File: config.mk
export PLATFORM = asap7
export DESIGN_NAME = ones_counter_accum
export DESIGN_NICKNAME = d
export VERILOG_FILES = /design/src/rtl/ones_counter_accum.sv
export SDC_FILE = /design/constraint.sdc
export NUM_CORES = 1
export LEC_CHECK = 0
export ABC_CLOCK_PERIOD_IN_PS = 340
export BUFFER_PORTS_ARGS = -buffer_cell BUFx3_ASAP7_75t_R
export CORE_MARGIN = 0.5
export CORE_UTILIZATION = 47
export CORNER = TC
export CTS_CLUSTER_SIZE = 40
export DETAILED_ROUTE_END_ITERATION = 10
export GPL_ROUTABILITY_DRIVEN = 0
export PLACE_DENSITY = 0.71
export SETUP_SLACK_MARGIN = 30.0
export SYNTH_ARGS = -nofsm -noshare
export SYNTH_HDL_FRONTEND = slang
export SYNTH_SLANG_ARGS = --single-unit
File: constraint.sdc
# times in ps, capacitances in fF
create_clock -name clk -period 340 [get_ports clk]
set_input_delay 0 -clock clk [delete_from_list [all_inputs] [get_ports clk]]
set_output_delay 0 -clock clk [all_outputs]
set_load 0.5 [all_outputs]
File: src/rtl/ones_counter_accum.sv
// Windowed popcount: per-sample ones/zeros count in stage 1, accumulated over
// WINDOW accepted samples in stage 2, emitting the window total and a majority flag.
module ones_counter_accum #(
   parameter  int N      = 3,
   parameter  int WINDOW = 4,
   parameter  int MODE   = 0,
   localparam int CNT_W  = $clog2(N + 1),
   localparam int ACC_W  = $clog2(N * WINDOW + 1),
   localparam int IDX_W  = (WINDOW > 1) ? $clog2(WINDOW) : 1
) (
   input  logic             clk,
   input  logic             rst,
   input  logic [N-1:0]     in_bits,
   input  logic             in_valid,
   input  logic             clear,
   output logic [CNT_W-1:0] count,
   output logic             count_valid,
   output logic [IDX_W-1:0] fill,
   output logic [ACC_W-1:0] total,
   output logic             total_valid,
   output logic             majority
);

   localparam logic             INV    = (MODE != 0);
   localparam logic [IDX_W-1:0] LAST   = IDX_W'(WINDOW - 1);
   localparam logic [ACC_W:0]   THRESH = (ACC_W + 1)'(N * WINDOW);

   logic [ACC_W-1:0] acc;
   logic [CNT_W-1:0] pop;
   logic [ACC_W-1:0] sum;
   logic [ACC_W:0]   sum_x2;
   logic             maj_next;

   // Zeros are counted by inverting each bit before the popcount.
   always_comb begin
      pop = '0;
      for (int i = 0; i < N; i++) begin
         pop = pop + CNT_W'(in_bits[i] ^ INV);
      end
   end

   assign sum      = acc + ACC_W'(count);
   assign sum_x2   = {sum, 1'b0};
   assign maj_next = (sum_x2 > THRESH);

   always_ff @(posedge clk or posedge rst) begin
      if (rst) begin
         count       <= '0;
         count_valid <= 1'b0;
         fill        <= '0;
         total       <= '0;
         total_valid <= 1'b0;
         majority    <= 1'b0;
         acc         <= '0;
      end else if (clear) begin
         // The in-flight stage-1 sample is dropped along with the window;
         // count/total/majority keep their last values.
         count_valid <= 1'b0;
         total_valid <= 1'b0;
         acc         <= '0;
         fill        <= '0;
      end else begin
         if (in_valid) begin
            count       <= pop;
            count_valid <= 1'b1;
         end else begin
            count_valid <= 1'b0;
         end

         if (count_valid) begin
            if (fill == LAST) begin
               total       <= sum;
               majority    <= maj_next;
               total_valid <= 1'b1;
               acc         <= '0;
               fill        <= '0;
            end else begin
               acc         <= sum;
               fill        <= fill + IDX_W'(1);
               total_valid <= 1'b0;
            end
         end else begin
            total_valid <= 1'b0;
         end
      end
   end

endmodule

# After elaboration in Yosys (flattened, before gate mapping)
# Index checks and enable logic that the tools add are counted.
totals:
  reg_bits: 15
  latchBits: 0
  mem_bits_rw: 0
  romBits: 0
  out_inout_bits: 11
  memories: 0
op_classes:
  add_sub_neg: 4
  multipliers: 0
  div: 0
  order_cmp: 1
  n_eq_ne: 1
  shift: 0
  mux: 11
  bitwise: 1
  n_reduce_logical: 3
ops:
  columns: ["cell", "n"]
  rows:
  - ["4-bit 2-to-1 mux", 3]
  - ["2-bit 2-to-1 mux", 3]
  - ["5-bit by 4-bit > comparator with 1-bit output (second input constant)", 1]
  - ["1-bit 2-to-1 mux", 5]
  - ["4-bit by 2-bit adder with 4-bit output", 1]
  - ["3-bit AND reduction", 1]
  - ["1-bit by 1-bit adder with 2-bit output", 1]
  - ["2-bit by 1-bit adder with 2-bit output", 1]
  - ["2-bit by 1-bit adder with 2-bit output (second input constant)", 1]
  - ["2-bit == test (second input constant)", 1]
  - ["2-bit AND reduction", 1]
  - ["2-bit nonzero test", 1]
  - ["1-bit NOT", 1]

# Depth between registers and ports, before layout
# Gate-level depths: netlist (run 1).
depth:
  depth_word: 4
  depth_mapped: 6
  depth_no_buf: 6

# Worst setup path before layout (run 1)
# Ideal clock, no wire load.
synth_timing:
  path_type: "flip-flop to flip-flop"
  startpoint: "register count[0]"
  endpoint: "register majority"
  setup_ps: 8.3
  t_arrival_ps: 249.4
  t_required_ps: 331.7
  setup_slack_ps: 82.2
  path_stages_with_launch: 7
  path_buffers: 0
  cell_sequence: "DFFASRHQNx1 > NOR2x1 > FAx1 > OR2x2 > XNOR2x2 > OR3x1 > OA21x2"
synth_between:
  elab_chain_len: 2
synth_rtl:
  columns: ["element", "line_no", "source"]
  rows:
  - ["start: declaration", "16", "output logic [CNT_W-1:0] count,"]
  - ["start signal: assignment", "64", "count <= pop;"]
  - ["4-bit by 2-bit adder with 4-bit output", "42", "assign sum = acc + ACC_W'(count);"]
  - ["5-bit by 4-bit > comparator with 1-bit output", "44", "assign maj_next = (sum_x2 > THRESH);"]
  - ["end signal: assignment", "73", "majority <= maj_next;"]
  - ["end: declaration", "21", "output logic majority"]
# Every way passes these cells.
# A chain may end at the register's enable or synchronous reset.

# Worst setup path in the final report (run 1)
# Same ends and word-level chain as after synthesis.

==> results.toml, run 1 <==
[clock_network]
clockBufferDepth = 2
clockRootBuffer = "BUFx2"
clock-sinks = 15
postCtsSetupBuffers = 0
clk_pin_slew_ps = 26
htree_levels = 1
clock_latency_ps = 42
cts_made_buffers = 3
ctsResizeCount = 0
tritoncts = "done"

[floorplan]
die_x_um = 5.836
die-height_um = 5.836
initial_core_util = 0.5040
fp.coreArea_um2 = 21.81
io_pins = 18
die_area_um2 = 34.06
rows = 17

[critical_path]
worstSetupStartpointType = "flip-flop"
arrival_ps = 312
path_cells = "NOR2x1 > FAx1 > OR2x2 > XNOR2x2 > OR3x1 > OA21x2"
cp-end-kind = "flip-flop"
r2r_setup_slack_ps = 70
crit_type = "reg2reg"
critPathMaxFanout = 5
required_ps = 382
slowest_delay_ps = 80
slowest_stage = "DFFASRHQNx1"

[route]
wl_m3_um = 102
dr.pass1.iters = 3
vias_per_cell = 5.150
drtAntennaViolNets = 0
wl_m4_um = 11
routedWlPerCell_um = 1.190
drt_iter0_markers = 7
m2_length_um = 64
wirelength_um = 182
top_layer = "M5"
vias = 788
drc_errors = 0

[power]
peakVddDrop_mv = 2.566
p_int_w = 0.00006437
pwr_density_cell_nw_per_um2 = 6484
power_frac_seq = 0.439
p_sw_w = 0.00003215
p_sw_frac = 0.3330
clkPwrFrac = 0.291
leakage_nw = 10.45
pwr-share-comb = 0.270

[synth]
yosysSeqAreaShare = 0.5172
ys.warnings.count = 1
yosysUniqueCellTypes = 21
yosys-top-cells-area = "DFFASRHQNx1 52%, INVx1 7.2%, XOR2x2 4.4%"
synth.top_cell.area_share = 0.5172
syn_avg_cell_area_um2 = 0.1428
ys_ff_latch = 15
async_reset_ff_frac = 1.000
ys.flop_type = "DFFASRHQNx1"
yosys.area.top_type = "DFFASRHQNx1"
synthCells = 77
syn_area_um2 = 10.99

[global_routing]
grt_pass1_vias = 752
overflow = 0
grt_start_max_net_pins = 16
grt_first_pass_wirelength_um = 313
grt_use_total = 0.07203

[worst_hold_path]
hold_path_class = "in2reg"

[sta]
finalCritPeriodShare = 0.7947
clock.fmax_ghz = 3.701
hold_violations = 0
slew_violations = 0
slew_headroom = 0.5996
grt_setup_unrepaired = "no"
min_period_ps = 270.2
worst_pin_slew_ps = 128.1
fin_tns_setup_ps = 0
setup_violations = 0
finClkSkew_ps = 2.889
hold_slack_ps = 2.768

[placed_design]
dp_hpwl_um = 132.3
numPortBuffers = 17

[final_layout]
drive_gt1_frac = 0.4118
fin_nets = 129
antenna_cells = 0
final_cell_mix = "18 x INVx1, 17 x BUFx3, 15 x DFFASRHQNx1, 15 x TIEHIx1, 11 x BUFx2"
layout_commonest_cell = "INVx1"
utilization = 0.6825
area_growth_pct = 35.42

[outcome]
status = "completed"

[job]
maxCapViolCount = 0
==> area by class of cell <==
| type | count | area (µm²) |
|---|---|---|
| clock buffers | 4 | 0.2916 |
| fillers | 150 | 6.926 |
| inverters | 21 | 0.9623 |
| multi-input cells | 40 | 4.301 |
| flip-flops and latches | 15 | 5.686 |
| well taps | 34 | 0.9914 |
| tie cells | 15 | 0.6561 |
| repair buffers | 24 | 1.997 |
==> kinds of logic after synthesis <==
logic type,count (synthesis),share of synthesized area
flip-flops,15,0.5172
adder cells (fa/ha/maj),2,0.03714
other,1,0.003979
AND/OR/NAND/NOR,18,0.1472
buffers and inverters,21,0.08753
AO/OA/AOI/OAI,16,0.1485
XOR/XNOR,4,0.05836
==> flip-flops by register name (all words and copies together), names as in the netlist <==
signal       count
acc              4
fill             2
total            4
total_valid      1
count            2
majority         1
count_valid      1
==> metal layers <==
layer	global-route usage	vias up
M1	-	305
M2	0.1451	436
M3	0.1603	36
M4	0.02351	11
M5	0.02296	0
M6	0	0
M7	0	-
==> synth_stat cells, drive strengths merged, types with 2 or more instances <==
cell type,instances
DFFASRHQN,15
XOR2,3
INV,21
OA21,4
AO21,7
OR3,2
FA,2
AND3,5
AOI21,2
NAND2,2
AND2,3
AO32,2
OR2,3
==> through the flow <==
stage | instances | total power (W) | area (µm²) | setup WS [ps]
6_report | 153 | 0.00009652 | 14.89 | 69.79
5_1_grt | 153 | 0.0001000 | 14.89 | 61.38
4_1_cts | 153 | 0.00009675 | 14.89 | 69.16
3_5_place_dp | 142 | 0.00006793 | 14.08 | 70.08
3_3_place_gp | 142 | 0.00006740 | 14.08 | 77.74
2_1_floorplan | 91 | 0.00006021 | 11.61 | 82.23
==> timing repair <==
action / in CTS / in global routing
hold buffers: 7 / 0
endpoints found under the setup margin: 0 / 0
endpoints found under the hold margin: 23 / 0
==> critical path: cells and delay by family (launching register included) <==
family	cells	cell delay, ps
AO/OA/AOI/OAI	1	18
flip-flops	1	80
AND/OR/NAND/NOR	3	89
adder cells (fa/ha/maj)	1	44
XOR/XNOR	1	38
==> worst paths after layout <==
check / from / endpoint / depth (start not counted)
min in group asynchronous: rst / majority / 4
worst max register to register: count[0] / majority / 6
worst max-delay path: count[0] / majority / 6
max in group asynchronous: rst / count[0] / 4
worst min-delay path: in_valid / count[0] / 4
worst min register to register: count[1] / count[1] / 1
==> power by group through the flow <==
stage	clock network [W]	logic, W	registers, W
5_1_grt	0.0000301	0.0000273	0.0000427
4_1_cts	0.0000285	0.0000258	0.0000424
2_1_floorplan	0	0.0000171	0.0000431
3_5_place_dp	0	0.0000244	0.0000436
6_report	0.0000281	0.0000260	0.0000424
3_3_place_gp	0	0.0000240	0.0000434
Note: power is estimated with default switching activity, not from simulation.
==> run 2: changes to the inputs <==
Settings changed: ABC_CLOCK_PERIOD_IN_PS 340 to 232, PLACE_DENSITY 0.71 to 0.74.
Clock period 340 ps to 232 ps, I/O delays scaled along.
==> run 2 against run 1 <==
  * The run now ends with setup timing unresolved
  * Final area rose by 6.0%
  * Power rose by 55%
  * Register-to-register slack got worse by 74 ps
  * Sequential power rose by 42%
  * Clock skew rose by 0.26 ps
  * Die area did not move
  * Cell count rose by 5.9%
  * Hold slack barely moved
  * Critical endpoint unchanged
  * Largest cell class unchanged
  * Highest routed layer unchanged
==> results.toml, run 2 (synthesized netlist as in run 1, its figures left out) <==
[route]
drtAntennaViolNets = 0
vias = 799
wirelength_um = 187
m2_length_um = 63
drc_errors = 0
wl_m3_um = 104
routedWlPerCell_um = 1.154
wl_m4_um = 14
dr.pass1.iters = 3
drt_iter0_markers = 22
vias_per_cell = 4.932

[sta]
worst_slack_ps = -3.947
finClkSkew_ps = 3.150
worst_pin_slew_ps = 122.9
hold_violations = 0
hold_slack_ps = 2.736
setup_violations = 1
fin_tns_setup_ps = -3.947
slew_violations = 0
clock.fmax_ghz = 4.238
slew_headroom = 0.6160
finalCritPeriodShare = 1.017
grt_setup_unrepaired = "yes"
min_period_ps = 235.9

[floorplan]
rows = 17
die-height_um = 5.836
fp.coreArea_um2 = 21.81
die_area_um2 = 34.06
die_x_um = 5.836
io_pins = 18
initial_core_util = 0.5040

[job]
maxCapViolCount = 0

[placed_design]
numPortBuffers = 17
placedInstanceArea_um2 = 14.61
dp_hpwl_um = 137
place_ws_ps = -2.049

[final_layout]
top_regs = "acc: 4 flops, total: 4 flops"
fin_nets = 138
final_cell_mix = "26 x BUFx3, 15 x INVx1, 15 x DFFASRHQNx1, 15 x TIEHIx1, 11 x BUFx2"
fin_area_um2 = 15.78
layout_commonest_cell = "BUFx3"
area_growth_pct = 43.51
drive_gt1_frac = 0.4844
antenna_cells = 0
utilization = 0.7233

[clock_network]
tritoncts = "done"
clockBufferDepth = 2
cts_made_buffers = 3
clock-sinks = 15
clk_pin_slew_ps = 27
htree_levels = 1
clockRootBuffer = "BUFx2"
clock_latency_ps = 43

[global_routing]
overflow = 0
grt_use_total = 0.07490
grt_pass1_vias = 805
grt_first_pass_wirelength_um = 329
grt_start_max_net_pins = 16

[critical_path]
critPathTopFamily = "simple AND/OR/NAND/NOR gates"
path_buf_inv = 0
critPathMaxFanout = 3
worstSetupStartpointType = "flip-flop"
crit_type = "reg2reg"
slowest_stage = "DFFASRHQNx1"
cp-end-kind = "flip-flop"
required_ps = 271
path_cells = "NOR2x1 > FAx1 > OR2x2 > XNOR2x2 > OR3x1 > OA21x2"
slowest_delay_ps = 66
arrival_ps = 275

[outcome]
status = "finished with violations"
violations = "setup timing"

[worst_hold_path]
hold_path_class = "in2reg"

[power]
peakVddDrop_mv = 4.244
leakage_nw = 11.92
pwr_density_cell_nw_per_um2 = 9498
run 2: where the power goes:
group	total [W]	internal [W]	switching, W
Sequential	0.0000602	0.0000566	0.00000363
Combinational	0.0000483	0.0000264	0.0000219
Clock	0.0000413	0.0000176	0.0000238
run 2: worst register-to-register path: stages, from the launching register on:
cell and delay, ps:
DFFASRHQNx1 66, NOR2x1 18, FAx1 28, OR2x2 33, XNOR2x2 39, OR3x1 30, OA21x2 18
run 2: cell type report:
cell class	count	area (µm²)
fillers	106	6.036
flip-flops and latches	15	5.686
multi-input cells	40	4.359
repair buffers	33	2.785
inverters	21	1.006
well taps	34	0.9914
tie cells	15	0.6561
clock buffers	4	0.2916
run 2: final timing paths:
| kind | to | from | slack [ps] | cells past startpoint |
|---|---|---|---|---|
| setup / recovery | majority | count[0] | -4 | 6 |
| hold / removal | count[1] | in_valid | 3 | 4 |
| setup reg to reg | majority | count[0] | -4 | 6 |
| hold reg to reg | total[0] | total[0] | 71 | 2 |
| max in group asynchronous | fill[0] | rst | 192 | 4 |
| min in group asynchronous | total[2] | rst | 14 | 4 |
run 2: layer usage:
| metal | up-vias | GRT usage | part of all wire |
|---|---|---|---|
| M4 | 8 | 0.02475 | 0.075 |
| M3 | 43 | 0.1708 | 0.56 |
| M6 | 0 | 0 | 0 |
| M2 | 425 | 0.1499 | 0.34 |
| M7 | - | 0 | 0 |
| M5 | 0 | 0.01913 | 0.021 |
| M1 | 323 | - | - |
run 2: through the flow:
stage	instances	power, W
finish	162	0.0001498
global route	162	0.0001546
CTS	160	0.0001484
detailed placement	148	0.0001047
global placement	148	0.0001040
floorplan	91	0.00008823
run 2: what timing repair did:
item	CTS	global route
setup endpoints to repair	5	7
gates resized for setup	3	1
setup buffers	1	2
hold buffers	7	0
endpoints found under the hold margin	23	0
pin swaps	3	5
==> run 3: changes to the inputs <==
Settings changed: CORE_MARGIN 0.5 to default.
==> run 3 against run 2 <==
  * The run now ends clean
  * Sequential share of layout area rose by 0.23 points
  * Utilization fell by 1.3 points
  * Via count fell by 1.6%
  * Largest power group unchanged
==> results.toml, run 3 (synthesized netlist as in run 1, its figures left out) <==
[power]
leakage_nw = 11.75
peakVddDrop_mv = 3.777
pwr_density_cell_nw_per_um2 = 9506
finalPower_w = 0.0001490

[clock_network]
clockRootBuffer = "BUFx2"
tritoncts = "done"
cts_made_buffers = 3
clk_pin_slew_ps = 27
clock-sinks = 15
clock_latency_ps = 42
clockBufferDepth = 2
htree_levels = 1

[critical_path]
critPathTopFamily = "simple AND/OR/NAND/NOR gates"
arrival_ps = 272
path_cells = "NOR2x1 > FAx1 > OR2x2 > XNOR2x2 > OR3x1 > OA21x2"
worstSetupStartpointType = "flip-flop"
slowest_stage = "DFFASRHQNx1"
required_ps = 274
crit_type = "reg2reg"
cp-end-kind = "flip-flop"
path_buf_inv = 0
critPathMaxFanout = 3
slowest_delay_ps = 65

[worst_hold_path]
hold_path_class = "in2reg"

[sta]
grt_setup_unrepaired = "yes"
worst_pin_slew_ps = 125.8
setup_violations = 0
slew_violations = 0
finClkSkew_ps = 2.875
slew_headroom = 0.6070
hold_violations = 0
min_period_ps = 229.8
hold_slack_ps = 4.620
clock.fmax_ghz = 4.352
finalCritPeriodShare = 0.9904

[global_routing]
grt_start_max_net_pins = 16
overflow = 0
grt_first_pass_wirelength_um = 318
grt_use_total = 0.05616
grt_pass1_vias = 816

[route]
routedWlPerCell_um = 1.143
drtAntennaViolNets = 0
drt_iter0_markers = 24
dr.pass1.iters = 3
m2_length_um = 61
wirelength_um = 184
vias = 786
wl_m4_um = 13
vias_per_cell = 4.882
wl_m3_um = 101
drc_errors = 0

[floorplan]
die-height_um = 6.836
initial_core_util = 0.4983
fp.coreArea_um2 = 22.06
die_area_um2 = 46.73
die_x_um = 6.836
rows = 17
io_pins = 18

[final_layout]
top_regs = "acc: 4 flops, total: 4 flops"
antenna_cells = 0
fin_area_um2 = 15.67
fin_nets = 137
final_cell_mix = "25 x BUFx3, 16 x INVx1, 15 x DFFASRHQNx1, 15 x TIEHIx1, 11 x BUFx2"
drive_gt1_frac = 0.4724
layout_commonest_cell = "BUFx3"
area_growth_pct = 42.58

[placed_design]
dp_hpwl_um = 144.4
placedInstanceArea_um2 = 14.61
numPortBuffers = 17

[outcome]
status = "completed"

[job]
maxCapViolCount = 0
## run 3: power by group
part | leakage, nW | switching (W) | internal [W]
clock network | 0.273 | 0.0000240 | 0.0000176
logic | 9.13 | 0.0000215 | 0.0000258
registers | 2.35 | 0.00000350 | 0.0000566
total | 11.7 | 0.0000490 | 0.000100
## run 3: worst reg2reg max path, delay by kind of cell (launching register included)
kind | cells | stage delay, ps
adders and majority gates | 1 | 28
AOI/OAI and AO/OA | 1 | 18
DFF | 1 | 65
xor gates and xnor gates | 1 | 38
and+or+nand+nor | 3 | 81
## run 3: worst paths after layout
| kind | from | endpoint | slack [ps] | cells past startpoint |
|---|---|---|---|---|
| max | count[0] | majority | 2 | 6 |
| min in group asynchronous | rst | acc[2] | 14 | 4 |
| min | in_bits[2] | count[0] | 5 | 4 |
| max reg2reg | count[0] | majority | 2 | 6 |
| min reg2reg | total[2] | total[2] | 71 | 2 |
| max in group asynchronous | rst | acc[0] | 190 | 4 |
## run 3: metal layers
metal,part of all wire,vias to the layer above,GRT usage
M4,0.071,12,0.03051
M2,0.33,423,0.1056
M6,0,0,0
M7,0,-,0
M5,0.043,0,0.02244
M1,-,321,-
M3,0.55,30,0.1170
## run 3: area by class of cell
type                       instances  area (µm²)
clock buffer                       4      0.2916
tie                               15      0.6561
sequential                        15       5.686
timing repair buffer              32       2.697
multi-input combinational         40       4.359
fill                             128       6.386
tap                               34      0.9914
inverter                          21      0.9914
## run 3: what timing repair did
action,in CTS,in global routing
hold buffers,7,0
resized for setup,2,1
setup endpoints to repair,6,7
gates cloned,0,0
setup buffers,1,1
hold endpoints to repair,23,0
pin swaps,3,2
## run 3: stage by stage
step,std cells,worst slack (ps),setup TNS (ps),util
after floorplan,91,-25.49,-36.92,-
after global placement,148,3.753,0,0.6623
after detailed placement,148,-1.349,-1.349,0.6623
after CTS,160,1.279,0,0.7039
after global routing,161,-6.779,-6.779,0.7105
final,161,2.221,0,0.7105
